`src/rtl/multicycle_ctrl_if.sv`:
```
// multicycle_ctrl_if: instruction/handshake inputs and datapath controls between controller and datapath
interface multicycle_ctrl_if #(parameter int STEP_W = 32);
  logic [6:0] op;
  logic [24:0] rest_instr;
  logic uart_done, flpt_done;
  logic pcwrite, memwrite, irwrite, regwrite, fregwrite, pcbufwrite, iord, branch;
  logic [1:0] alusrca, alusrcb, pcsrc;
  logic [2:0] regsrc, aluop;
  logic uart_go, rors, iorf, indecode, timeout_err;
  logic [STEP_W-1:0] steps;
  modport master (
    output op, rest_instr, uart_done, flpt_done,
    input pcwrite, memwrite, irwrite, regwrite, fregwrite, pcbufwrite, iord, branch,
    input alusrca, alusrcb, pcsrc, regsrc, aluop, uart_go, rors, iorf, indecode, timeout_err, steps
  );
  modport slave (
    input op, rest_instr, uart_done, flpt_done,
    output pcwrite, memwrite, irwrite, regwrite, fregwrite, pcbufwrite, iord, branch,
    output alusrca, alusrcb, pcsrc, regsrc, aluop, uart_go, rors, iorf, indecode, timeout_err, steps
  );
endinterface

```
`src/rtl/multicycle_ctrl.sv`:
```
// multicycle_ctrl: multicycle RISC-V style control FSM with memory latency, UART/FPU waits and step counter
module multicycle_ctrl #(
  parameter int MEM_LAT = 2,
  parameter int WAIT_TO = 0,
  parameter int STEP_W  = 32
) (
  input logic clk,
  input logic rstn,
  multicycle_ctrl_if.slave bus
);
  localparam logic [6:0] RTYPE = 7'b0110011, ITYPE = 7'b0010011, BTYPE = 7'b1100011,
    LUI = 7'b0110111, AUIPC = 7'b0010111, JAL = 7'b1101111, JALR = 7'b1100111,
    LW = 7'b0000011, SW = 7'b0100011, RECVB = 7'b0000001, SENDB = 7'b0000010,
    FLW = 7'b0000111, FSW = 7'b0100111, FTYPE = 7'b1010011;
  localparam int MX = WAIT_TO > MEM_LAT ? WAIT_TO : MEM_LAT;
  localparam int CW = $clog2(MX + 1);
  typedef enum logic [4:0] {
    FETCH, FWAIT, FVALID, DECODE, MEMADR, MREAD, MVALID, MWB, FMWB, MWRITE,
    EXEC, IEXEC, ALUWB, IWB, AUIPCS, LUIS, BRANCH, JALS, JALRS,
    SEND_GO, SEND_WAIT, RECV_GO, RECV_WAIT, RECV_WB, FEXEC
  } state_t;
  typedef struct packed {
    logic pcwrite, memwrite, irwrite, regwrite, fregwrite, pcbufwrite, iord, branch;
    logic uart_go, rors, indecode, mwr;
    logic [1:0] alusrca, alusrcb, pcsrc;
    logic [2:0] regsrc, aluop;
  } out_t;
  function automatic out_t dec(state_t s);
    out_t o = '0;
    case (s)
      FETCH:     begin o.pcwrite = 1'b1; o.pcbufwrite = 1'b1; o.alusrcb = 2'b01; end
      FVALID:    o.irwrite = 1'b1;
      DECODE:    begin o.alusrca = 2'b01; o.alusrcb = 2'b10; o.indecode = 1'b1; end
      MEMADR:    begin o.alusrca = 2'b10; o.alusrcb = 2'b10; end
      MREAD:     o.iord = 1'b1;
      MVALID:    o.iord = 1'b1;
      MWB:       begin o.regwrite = 1'b1; o.regsrc = 3'b001; end
      FMWB:      o.fregwrite = 1'b1;
      MWRITE:    begin o.memwrite = 1'b1; o.iord = 1'b1; o.mwr = 1'b1; end
      EXEC:      begin o.alusrca = 2'b10; o.aluop = 3'b100; end
      IEXEC:     begin o.alusrca = 2'b10; o.alusrcb = 2'b10; o.aluop = 3'b101; end
      ALUWB:     o.regwrite = 1'b1;
      IWB:       o.regwrite = 1'b1;
      AUIPCS:    o.regwrite = 1'b1;
      LUIS:      begin o.regwrite = 1'b1; o.regsrc = 3'b010; end
      BRANCH:    begin o.alusrca = 2'b10; o.pcsrc = 2'b01; o.branch = 1'b1; o.aluop = 3'b111; end
      JALS:      begin o.pcwrite = 1'b1; o.regwrite = 1'b1; o.regsrc = 3'b011; o.pcsrc = 2'b01; end
      JALRS:     begin
        o.pcwrite = 1'b1; o.regwrite = 1'b1; o.alusrca = 2'b10; o.alusrcb = 2'b10;
        o.regsrc = 3'b011; o.pcsrc = 2'b10;
      end
      SEND_GO:   begin o.uart_go = 1'b1; o.rors = 1'b1; end
      RECV_GO:   o.uart_go = 1'b1;
      RECV_WB:   begin o.regwrite = 1'b1; o.regsrc = 3'b100; end
      default:   ;
    endcase
    return o;
  endfunction
  state_t state_q, state_d;
  logic [CW-1:0] cnt_q, cnt_d;
  logic [STEP_W-1:0] steps_q;
  logic terr_q, tmo, terr_set;
  out_t out_q;
  always_comb begin
    state_d = FETCH;
    tmo = WAIT_TO > 0 && cnt_q == CW'(WAIT_TO - 1);
    case (state_q)
      FETCH:     state_d = MEM_LAT > 1 ? FWAIT : FVALID;
      FWAIT:     state_d = cnt_q == CW'(MEM_LAT - 2) ? FVALID : FWAIT;
      FVALID:    state_d = DECODE;
      DECODE:
        case (bus.op)
          LW, SW, FLW, FSW: state_d = MEMADR;
          RTYPE:   state_d = bus.rest_instr == '0 ? FETCH : EXEC;
          ITYPE:   state_d = IEXEC;
          BTYPE:   state_d = BRANCH;
          LUI:     state_d = LUIS;
          AUIPC:   state_d = AUIPCS;
          JAL:     state_d = JALS;
          JALR:    state_d = JALRS;
          SENDB:   state_d = SEND_GO;
          RECVB:   state_d = RECV_GO;
          FTYPE:   state_d = FEXEC;
          default: state_d = FETCH;
        endcase
      MEMADR:    state_d = (bus.op == LW || bus.op == FLW) ? MREAD :
                           (bus.op == SW || bus.op == FSW) ? MWRITE : FETCH;
      MREAD:     state_d = cnt_q == CW'(MEM_LAT - 1) ? MVALID : MREAD;
      MVALID:    state_d = bus.op == FLW ? FMWB : MWB;
      EXEC:      state_d = ALUWB;
      IEXEC:     state_d = IWB;
      SEND_GO:   state_d = SEND_WAIT;
      RECV_GO:   state_d = RECV_WAIT;
      SEND_WAIT: state_d = (bus.uart_done || tmo) ? FETCH : SEND_WAIT;
      RECV_WAIT: state_d = bus.uart_done ? RECV_WB : tmo ? FETCH : RECV_WAIT;
      FEXEC:     state_d = (bus.flpt_done || tmo) ? FETCH : FEXEC;
      default:   state_d = FETCH;
    endcase
    terr_set = tmo && (((state_q == SEND_WAIT || state_q == RECV_WAIT) && !bus.uart_done) ||
                       (state_q == FEXEC && !bus.flpt_done));
    cnt_d = state_d == state_q ? cnt_q + CW'(1) : '0;
  end
  // outputs are registered from the next state so they line up with state_q
  always_ff @(posedge clk or negedge rstn)
    if (!rstn) begin
      state_q <= FETCH;
      cnt_q   <= '0;
      steps_q <= '0;
      terr_q  <= 1'b0;
      out_q   <= dec(FETCH);
    end else begin
      state_q <= state_d;
      cnt_q   <= cnt_d;
      steps_q <= steps_q + STEP_W'(state_q == FETCH);
      terr_q  <= terr_q | terr_set;
      out_q   <= dec(state_d);
    end
  assign bus.pcwrite     = out_q.pcwrite;
  assign bus.memwrite    = out_q.memwrite;
  assign bus.irwrite     = out_q.irwrite;
  assign bus.regwrite    = out_q.regwrite;
  assign bus.fregwrite   = out_q.fregwrite;
  assign bus.pcbufwrite  = out_q.pcbufwrite;
  assign bus.iord        = out_q.iord;
  assign bus.branch      = out_q.branch;
  assign bus.alusrca     = out_q.alusrca;
  assign bus.alusrcb     = out_q.alusrcb;
  assign bus.pcsrc       = out_q.pcsrc;
  assign bus.regsrc      = out_q.regsrc;
  assign bus.aluop       = out_q.aluop;
  assign bus.uart_go     = out_q.uart_go;
  assign bus.rors        = out_q.rors;
  assign bus.indecode    = out_q.indecode;
  assign bus.iorf        = out_q.mwr & (bus.op == FSW);
  assign bus.timeout_err = terr_q;
  assign bus.steps       = steps_q;
endmodule

```
`src/flat_wrapper.sv`:
```
// flat-port wrapper written by rule: the top's interface ports become plain ports
module multicycle_ctrl_flat 
#(
  parameter int MEM_LAT = 2,
  parameter int WAIT_TO = 0,
  parameter int STEP_W  = 32
)
  (clk, rstn, bus_op, bus_rest_instr, bus_uart_done, bus_flpt_done, bus_pcwrite, bus_memwrite, bus_irwrite, bus_regwrite, bus_fregwrite, bus_pcbufwrite, bus_iord, bus_branch, bus_alusrca, bus_alusrcb, bus_pcsrc, bus_regsrc, bus_aluop, bus_uart_go, bus_rors, bus_iorf, bus_indecode, bus_timeout_err, bus_steps);
  multicycle_ctrl_if #(.STEP_W(STEP_W)) bus_i ();
  input logic clk;
  input logic rstn;
  input wire logic [$bits(bus_i.op)-1:0] bus_op;
  input wire logic [$bits(bus_i.rest_instr)-1:0] bus_rest_instr;
  input wire logic [$bits(bus_i.uart_done)-1:0] bus_uart_done;
  input wire logic [$bits(bus_i.flpt_done)-1:0] bus_flpt_done;
  output wire logic [$bits(bus_i.pcwrite)-1:0] bus_pcwrite;
  output wire logic [$bits(bus_i.memwrite)-1:0] bus_memwrite;
  output wire logic [$bits(bus_i.irwrite)-1:0] bus_irwrite;
  output wire logic [$bits(bus_i.regwrite)-1:0] bus_regwrite;
  output wire logic [$bits(bus_i.fregwrite)-1:0] bus_fregwrite;
  output wire logic [$bits(bus_i.pcbufwrite)-1:0] bus_pcbufwrite;
  output wire logic [$bits(bus_i.iord)-1:0] bus_iord;
  output wire logic [$bits(bus_i.branch)-1:0] bus_branch;
  output wire logic [$bits(bus_i.alusrca)-1:0] bus_alusrca;
  output wire logic [$bits(bus_i.alusrcb)-1:0] bus_alusrcb;
  output wire logic [$bits(bus_i.pcsrc)-1:0] bus_pcsrc;
  output wire logic [$bits(bus_i.regsrc)-1:0] bus_regsrc;
  output wire logic [$bits(bus_i.aluop)-1:0] bus_aluop;
  output wire logic [$bits(bus_i.uart_go)-1:0] bus_uart_go;
  output wire logic [$bits(bus_i.rors)-1:0] bus_rors;
  output wire logic [$bits(bus_i.iorf)-1:0] bus_iorf;
  output wire logic [$bits(bus_i.indecode)-1:0] bus_indecode;
  output wire logic [$bits(bus_i.timeout_err)-1:0] bus_timeout_err;
  output wire logic [$bits(bus_i.steps)-1:0] bus_steps;
  assign bus_i.op = bus_op;
  assign bus_i.rest_instr = bus_rest_instr;
  assign bus_i.uart_done = bus_uart_done;
  assign bus_i.flpt_done = bus_flpt_done;
  assign bus_pcwrite = bus_i.pcwrite;
  assign bus_memwrite = bus_i.memwrite;
  assign bus_irwrite = bus_i.irwrite;
  assign bus_regwrite = bus_i.regwrite;
  assign bus_fregwrite = bus_i.fregwrite;
  assign bus_pcbufwrite = bus_i.pcbufwrite;
  assign bus_iord = bus_i.iord;
  assign bus_branch = bus_i.branch;
  assign bus_alusrca = bus_i.alusrca;
  assign bus_alusrcb = bus_i.alusrcb;
  assign bus_pcsrc = bus_i.pcsrc;
  assign bus_regsrc = bus_i.regsrc;
  assign bus_aluop = bus_i.aluop;
  assign bus_uart_go = bus_i.uart_go;
  assign bus_rors = bus_i.rors;
  assign bus_iorf = bus_i.iorf;
  assign bus_indecode = bus_i.indecode;
  assign bus_timeout_err = bus_i.timeout_err;
  assign bus_steps = bus_i.steps;
  multicycle_ctrl #(.MEM_LAT(MEM_LAT), .WAIT_TO(WAIT_TO), .STEP_W(STEP_W)) u_core (.clk(clk), .rstn(rstn), .bus(bus_i));
endmodule
```
`config.mk`:
```
export PLATFORM = ihp-sg13g2
export DESIGN_NAME = multicycle_ctrl_flat
export DESIGN_NICKNAME = d
export VERILOG_FILES = /design/src/rtl/multicycle_ctrl_if.sv /design/src/rtl/multicycle_ctrl.sv /design/src/flat_wrapper.sv
export SDC_FILE = /design/constraint.sdc
export NUM_CORES = 1
export LEC_CHECK = 0
export BUFFER_PORTS_ARGS = -buffer_cell sg13g2_buf_2
export CAP_MARGIN = 20
export CORE_UTILIZATION = 45
export CTS_CLUSTER_SIZE = 7
export DETAILED_ROUTE_END_ITERATION = 6
export GPL_TIMING_DRIVEN = 1
export PLACE_DENSITY_LB_ADDON = 0.05
export SETUP_SLACK_MARGIN = 0.1
export SYNTH_ARGS = -nofsm -noshare
export SYNTH_HDL_FRONTEND = slang
export SYNTH_SLANG_ARGS = --single-unit
```
`constraint.sdc`:
```
create_clock -name clk -period 2.4 [get_ports clk]
set_clock_uncertainty 0.05 [all_clocks]
set_input_delay 0.12 -clock clk [delete_from_list [all_inputs] [get_ports clk]]
set_output_delay 0.12 -clock clk [all_outputs]
set_load 0.01 [all_outputs]
```
==> results of run 1 <==
## metrics by stage
step	power, mW	area (µm²)	utilization
final	3.02	6910	0.569
after global placement	2.25	6440	0.530
after global routing	3.17	6910	0.569
after CTS	3.04	6910	0.569
after floorplan	2.03	5600	-
after detailed placement	2.25	6440	0.530
## sequential cells by signal, summed over array words and instances (netlist names), 2 cells and up
name / flops
u_core.state_q: 5
u_core.bus.regsrc: 3
u_core.cnt_q: 2
u_core.bus.aluop: 3
u_core.bus.steps: 32
u_core.bus.pcsrc: 2
u_core.bus.alusrcb: 2
u_core.bus.alusrca: 2
## area by class of cell
class | instances | area (µm²) | area share
sequential | 59 | 2890 | 0.418
clock buffer | 17 | 392 | 0.0567
multi-input combinational | 237 | 2500 | 0.362
clock inverter | 5 | 27.2 | 0.00394
timing repair buffer | 114 | 1020 | 0.148
inverter | 13 | 70.8 | 0.0102
tie | 1 | 7.26 | 0.00105
## repair_timing
action,4_1_cts,5_1_grt
hold endpoints to repair,3,0
hold buffers,3,0
resized for setup,0,0
setup buffers,0,0
## kinds of logic (layout without fill, tap and decap cells)
family / after synthesis / in the layout
multiplexers: 5 / 5
flip-flops: 59 / 59
other: 1 / 1
buffers and inverters: 30 / 149
AND/OR/NAND/NOR: 159 / 159
XOR/XNOR: 38 / 38
AO/OA/AOI/OAI: 35 / 35
## critical path, delay by kind of cell
family / cells / cell delay [ns]
AND/OR/NAND/NOR: 3 / 0.60
buffers and inverters: 4 / 0.82
AO/OA/AOI/OAI: 3 / 0.47
## worst max path at each step
stage | cells past startpoint | to | startpoint
final | 10 | u_core.bus.regwrite | bus_op[1]
after global routing | 7 | u_core.bus.steps[31] | u_core.state_q[2]
after CTS | 7 | u_core.bus.steps[31] | u_core.state_q[3]
after detailed placement | 7 | u_core.bus.steps[31] | u_core.state_q[3]
after global placement | 9 | u_core.bus.alusrca[1] | u_core.state_q[1]
after floorplan | 8 | u_core.bus.steps[31] | u_core.state_q[4]
## where the power goes
group          total [mW]  switching (mW)  internal (mW)
Clock               0.782           0.275          0.507
Combinational       0.661           0.382          0.278
Sequential           1.58          0.0691           1.51
Total                3.02           0.726           2.29
## layer usage
layer / wire, µm / up-vias / share of wire / track usage
Metal3: 4810 / 71 / 0.44 / 0.110
Metal4: 341 / 0 / 0.031 / 0
Metal1: - / 1422 / - / -
Metal2: 5760 / 1191 / 0.53 / 0.185
Metal5: 0 / - / 0 / 0
## Yosys cell counts, drive strengths merged
library cell / n / area (µm²)
xor2: 10 / 145
nor4: 14 / 163
o21ai: 14 / 127
dfrbpq: 59 / 2890
or2: 4 / 36.3
or3: 1 / 12.7
a21o: 3 / 38.1
mux2: 5 / 90.7
nor2: 25 / 181
nand3: 22 / 200
and4: 6 / 87.1
a21oi: 10 / 90.7
or4: 1 / 14.5
and2: 13 / 118
nor3: 10 / 98.0
nand2b: 9 / 81.6
nand3b: 3 / 38.1
a22oi: 3 / 32.5
tielo: 1 / 7.26
and3: 6 / 76.2
buf: 17 / 132
inv: 13 / 70.8
nand4: 16 / 174
nand2: 26 / 192
a221oi: 5 / 72.6
xnor2: 28 / 406
nor2b: 3 / 27.2
==> results.txt, run 1 <==
----------------------------------------------------
[Timing]
  Max-fanout violation count ... 1
  Setup repair after global routing missed its margin ... false
  Worst slew pin tran ... 0.358 ns
  Clock period minus worst slack ... 1.88 ns
  Setup Viol. Count Final ... 0
  Rel. slew slack ... 0.857
  Tightest hold margin ... 0.0458 ns
  Max-slew violation total from the final report ... 0
  F_max ... roughly 530 MHz
  Ratio of final minimum period to clock period ... 0.784
  Final Hold Vio Count ... 0
  Setup TNS ... 0 ns
  Final WS setup ... between 0.5 and 0.6 ns

[Clock tree]
  H-Tree Depth ... 4
  Clock root buffer ... sg13g2_buf_4
  Cts bufs inserted ... 17
  TritonCTS Sinks ... 59
  TritonCTS clock tree ... done
  Skew-Pair Late Insertion Delay ... approximately 0.33 ns
  Clock-pin slew on the worst setup and hold paths ... around 0.03 ns
  Max Root-Sink Buffers ... 2

[Drt]
  DRC violations left ... 0
  Routed via count divided by cell count ... approximately 6.0
  Detailed router's first-iteration violation count ... between 150 and 200
  ANT nets after route ... 0
  Total wirelength of the detailed-routed design ... 10,900 µm
  Via count of the routed design ... ~2,700
  Mean routed wirelength per cell ... approximately 24 µm
  First drt pass iteration count ... 4

[Setup path]
  Critical path arrival ... a little over 2 ns
  Crit-path cells ... dlygate4sd3_1, buf_2, and2_1, nand4_1, a21o_1, a221oi_1, buf_1, inv_1, or2_1, o21ai_1
  Worst setup EP type ... flip-flop
  Reg2Reg Setup Slack ... between 0.5 and 0.6 ns
  R2r endpoint ... u_core.bus.alusrca[1]
  Type of origin of the critical path ... primary input
  Data required time at the worst endpoint ... 2.54 ns
  Critical register-to-register path startpoint ... u_core.state_q[1]
  Category of the most critical setup path ... primary input to flip-flop
  Peak per-stage delay on the critical path ... roughly 0.34 ns
  Worst R2R Path Depth ... 9
  Critical-path maximum fanout ... 8
  CP max stage cell ... sg13g2_dlygate4sd3_1

[Placed design]
  Routability-driven placement congestion ratio ... ~0.57
  Placement-stage worst setup slack ... between 0.4 and 0.5 ns
  Buffers added on ports ... just over 90
  Hpwl dp ... around 8700 µm
  Placed Cells ... around 420

[Power]
  Max rail drop VDD ... roughly 0.0037 V
  Leakage component of the power ... roughly 370 nW
  Power density of the placed cells ... 437 nW/µm²

[Hold path]
  Hold path start ... bus_op[6]
  Instance count along the most critical hold path ... 4
  Hold Crit Endpoint ... u_core.bus.fregwrite
  Hold WC Path Type ... primary input to flip-flop

[Die]
  Number of cell rows ... 29
  Number of top-level pins ... 93
  Die width ... 147 µm
  Floorplan die height ... between 100 and 150 µm
  Effective utilization at floorplan ... 0.461
  Die footprint ... around 21,000 µm²
  Placeable core region ... 12,200 µm²
  Tapcells ... 0

[Finish]
  Filler instances ... roughly 670
  Area growth from synthesis to layout ... 23.3%
  Leading cell type in the layout, fill and taps excluded ... sg13g2_buf_2
  Final cell count without fillers ... around 450
  Share of final-layout standard cells stronger than drive strength 1 ... 0.251
  Inserted Diodes ... 0
  Fin nets ... between 400 and 500
  Most used cells in the layout excluding fill and tap cells ... sg13g2_buf_2 (91), sg13g2_dfrbpq_1 (59), sg13g2_xnor2_1 (28), sg13g2_nor2_1 (25), sg13g2_nand2_1 (25)

[Synth]
  Synthesis warning total ... 1
  Mean area per synthesized cell ... ~17 µm²
  Post-synthesis simple-gate area fraction ... 0.268
  Compound-Gate Fraction of Synth Area ... 0.0644
  Post-synth cell types ... 33
  Fraction of synthesized area in multiplexers ... 0.0162
  Register bit count reported by yosys ... slightly below 60
  Combined area of all synthesized cells ... approximately 5600 µm²
  Gate count after technology mapping ... around 330
  Post-synthesis net count ... 363
  Area share of xor/xnor cells in the synthesized design ... 0.0984
  Sequential element share of the synthesized area ... 0.516
  Main combinational cell family by area after synthesis ... simple AND/OR/NAND/NOR gates

[Global routing]
  Maximum number of pins on one net before global-route repair ... 17
  Initial antenna violation count ... 0
  Aggregate global routing overflow ... 0
  Total routing resource utilization after global routing ... 0.0715
  First-pass GRT wire length ... about 17,000 µm
  Vias in the first global route ... approximately 2,800

[Run status]
  Status ... finished, violations left
  Violations in the final reports ... max-fanout violations

[Flow run]
  Number of max-capacitance violations reported ... 0

----------------------------------------------------
(Power assumes the default switching activity.)
==> inputs of run 2 (changes only) <==
Clock period 2.4 ns to 1.85 ns, I/O delays scaled along.
==> run 2 against run 1 <==
Compared with the run above:
- the flow still finishes with violations (max-fanout violations)
- sequential cell count stayed put
- final cell count grew 4.5%
- combinational power grew 38%
- sequential share of layout area down 0.98 points
- via count rose by 1.3%
- worst setup slack lost 0.31 ns
- non-clock buffer count grew 20
- first-iteration DRC count increased by 22%
- clock-buffer cell count stayed put
- register-to-register slack worse by 0.32 ns
- hold slack lost 0.029 ns
- largest power group unchanged
==> results.txt, run 2 (synthesized netlist as in run 1, its figures left out) <==
----------------------------------------------------
[Timing]
  Final Hold Vio Count ... 0 (unchanged)
  Setup TNS ... 0 ns (unchanged)
  Ratio of final minimum period to clock period ... 0.889
  F_max ... between 600 and 700 MHz
  Clock period minus worst slack ... between 1.5 and 2 ns
  Worst slew pin tran ... 0.275 ns (-0.0826 ns)
  Max-slew violation total from the final report ... 0 (unchanged)
  Rel. slew slack ... 0.890 (+0.0330)
  Setup repair after global routing missed its margin ... true
  Setup Viol. Count Final ... 0 (unchanged)
  Max-fanout violation count ... 1 (unchanged)

[Drt]
  Mean routed wirelength per cell ... 24.0 µm (-1.8%)
  Detailed router's first-iteration violation count ... 194 (+22%)
  Routed via count divided by cell count ... 5.83 (-3.0%)
  Via count of the routed design ... 2,719 (+1.3%)
  Metal2 Wirelength ... 6080 µm (+5.5%)
  Total wirelength of the detailed-routed design ... 11,200 µm (+2.6%)
  ANT nets after route ... 0 (unchanged)
  Routed length on Metal4 ... 215 µm (-37%)
  Routed wire length on Metal3 ... 4900 µm (+1.9%)
  First drt pass iteration count ... 4 (unchanged)
  DRC violations left ... 0 (unchanged)

[Power]
  Power density of the placed cells ... 561 nW/µm² (+28%)
  Max rail drop VDD ... 0.00690 V (+89%)
  Leakage component of the power ... 352 nW (-4.5%)

[Setup path]
  R2r endpoint ... u_core.bus.regwrite
  Crit-path cells ... buf_1, nor4_1, a221oi_1, nand2b_1, nand2_2, buf_1, xnor2_1, o21ai_1
  Critical-path maximum fanout ... 8 (unchanged)
  Peak per-stage delay on the critical path ... 0.28 ns (-0.06 ns)
  Category of the most critical setup path ... flip-flop to flip-flop
  Critical Path Start ... u_core.state_q[0]
  Reg2Reg Setup Slack ... 0.21 ns (-0.32 ns)
  Dominant cell type by count on the critical path ... sg13g2_buf_1
  Critical register-to-register path startpoint ... u_core.state_q[0]
  Worst R2R Path Depth ... 8 (-1)
  Critical path destination ... u_core.bus.regwrite
  CP max stage cell ... sg13g2_nor4_1
  Type of origin of the critical path ... flip-flop
  Data required time at the worst endpoint ... 2.00 ns (-0.54 ns)
  Worst setup EP type ... flip-flop
  Critical path arrival ... 1.80 ns (-0.22 ns)

[Run status]
  Status ... finished, violations left
  Violations in the final reports ... max-fanout violations

[Die]
  Tapcells ... 0 (unchanged)
  Die width ... 147 µm (unchanged)
  Placeable core region ... 12,200 µm² (unchanged)
  Floorplan die height ... 147 µm (unchanged)
  Number of cell rows ... 29 (unchanged)
  Number of top-level pins ... 93 (unchanged)
  Effective utilization at floorplan ... 0.461 (unchanged)
  Die footprint ... 21,500 µm² (unchanged)

[Finish]
  Most used cells in the layout excluding fill and tap cells ... sg13g2_buf_2 (97), sg13g2_dfrbpq_1 (59), sg13g2_buf_1 (35), sg13g2_xnor2_1 (28), sg13g2_nand2_1 (25)
  Max reg flops ... 32 (unchanged)
  Final cell count without fillers ... 466 (+4.5%)
  Inserted Diodes ... 0 (unchanged)
  Share of final-layout standard cells stronger than drive strength 1 ... 0.260 (+0.00854)
  End-of-flow core utilization ... 0.582 (+0.0136)
  Fin nets ... 499 (+4.2%)
  Area growth from synthesis to layout ... 26.3%
  Leading cell type in the layout, fill and taps excluded ... sg13g2_buf_2

[Clock tree]
  TritonCTS Sinks ... 59 (unchanged)
  Clock-pin slew on the worst setup and hold paths ... 0.03 ns (about the same)
  Max Root-Sink Buffers ... 2 (unchanged)
  Cts bufs inserted ... 17 (unchanged)
  H-Tree Depth ... 4 (unchanged)
  Clock root buffer ... sg13g2_buf_4
  TritonCTS clock tree ... done
  Skew-Pair Late Insertion Delay ... 0.32 ns (about the same)

[Flow run]
  Number of max-capacitance violations reported ... 0 (unchanged)

[Global routing]
  Initial antenna violation count ... 0 (unchanged)
  Aggregate global routing overflow ... 0 (unchanged)
  Total routing resource utilization after global routing ... 0.0746 (+0.00303)
  First-pass GRT wire length ... 18,300 µm (+4.7%)
  Maximum number of pins on one net before global-route repair ... 17 (unchanged)
  Vias in the first global route ... 2,877 (+4.1%)
  Metal3 demand-to-capacity share in global routing ... 0.116 (+0.00539)
  Metal4 Usage GRT ... 0 (unchanged)
  Metal2 usage ... 0.192 (+0.00689)
  Global route hottest layer ... Metal2

[Placed design]
  Routability-driven placement congestion ratio ... 0.569 (+0.28%)
  Placed Cells ... 439 (+4.3%)
  Buffers added on ports ... 91 (unchanged)
  Hpwl dp ... 8960 µm (+3.0%)

[Hold path]
  Hold WC Path Type ... primary input to flip-flop
  Hold path start ... bus_op[5]
  Instance count along the most critical hold path ... 4 (unchanged)

----------------------------------------------------
-- run 2: cell types whose count changed in the layout (fill, tap and decap cells not counted) --
cell,before,now
sg13g2_buf_1,20,35
sg13g2_buf_2,91,97
sg13g2_nor2_1,25,23
sg13g2_nor2_2,0,2
sg13g2_dlygate4sd3_1,3,2
sg13g2_nor4_1,13,12
sg13g2_nor4_2,1,2
-- run 2: how the worst min path moves through the flow --
stage                                 endpoint  slack, ns
after floorplan            u_core.bus.aluop[0]       0.14
after global placement    u_core.bus.steps[31]       0.22
after CTS                 u_core.bus.fregwrite     0.0009
final                     u_core.bus.fregwrite       0.02
after global routing      u_core.bus.fregwrite       0.02
after detailed placement  u_core.bus.steps[31]       0.23
-- run 2: layer usage --
metal,share of wire,vias up
Metal5,0,-
Metal2,0.54,1205
Metal3,0.44,43
Metal1,-,1471
Metal4,0.019,0
-- run 2: timing repair --
action | in CTS | in global routing
setup buffers | 0 | 3
endpoints found under the setup margin | 0 | 8
hold buffers | 2 | 0
resized for setup | 0 | 4
hold endpoints to repair | 3 | 0
-- run 2: worst max-delay path, delay by kind of cell (launching register included) --
family / cells / cell delay, ns
buf+inv: 2 / 0.28
flops: 1 / 0.23
xor+xnor: 1 / 0.15
compound gates: 2 / 0.24
simple gates: 3 / 0.56
-- run 2: report_power, final --
part	total [mW]	switching (mW)	internal [mW]
logic	0.910	0.505	0.404
clock network	1.01	0.354	0.657
registers	2.05	0.0936	1.96
total	3.97	0.953	3.02
-- run 2: stage by stage --
step | area [µm²] | worst slack (ns) | power, mW | hold slack, ns
2_1_floorplan | 5600 | 0.181 | 2.63 | 0.140
3_3_place_gp | 6580 | 0.230 | 2.95 | 0.222
3_5_place_dp | 6580 | 0.129 | 2.95 | 0.226
4_1_cts | 7030 | 0.184 | 3.98 | 0.000887
5_1_grt | 7080 | 0.0744 | 4.18 | 0.0150
6_report | 7080 | 0.206 | 3.97 | 0.0167
-- run 2: final cells by class --
type	instances	area (µm²)
Fill cell	691	5080
Multi-Input combinational cell	237	2520
Inverter	13	70.8
Clock inverter	5	27.2
Sequential cell	59	2890
Tie cell	1	7.26
Timing Repair Buffer	134	1170
Clock buffer	17	392
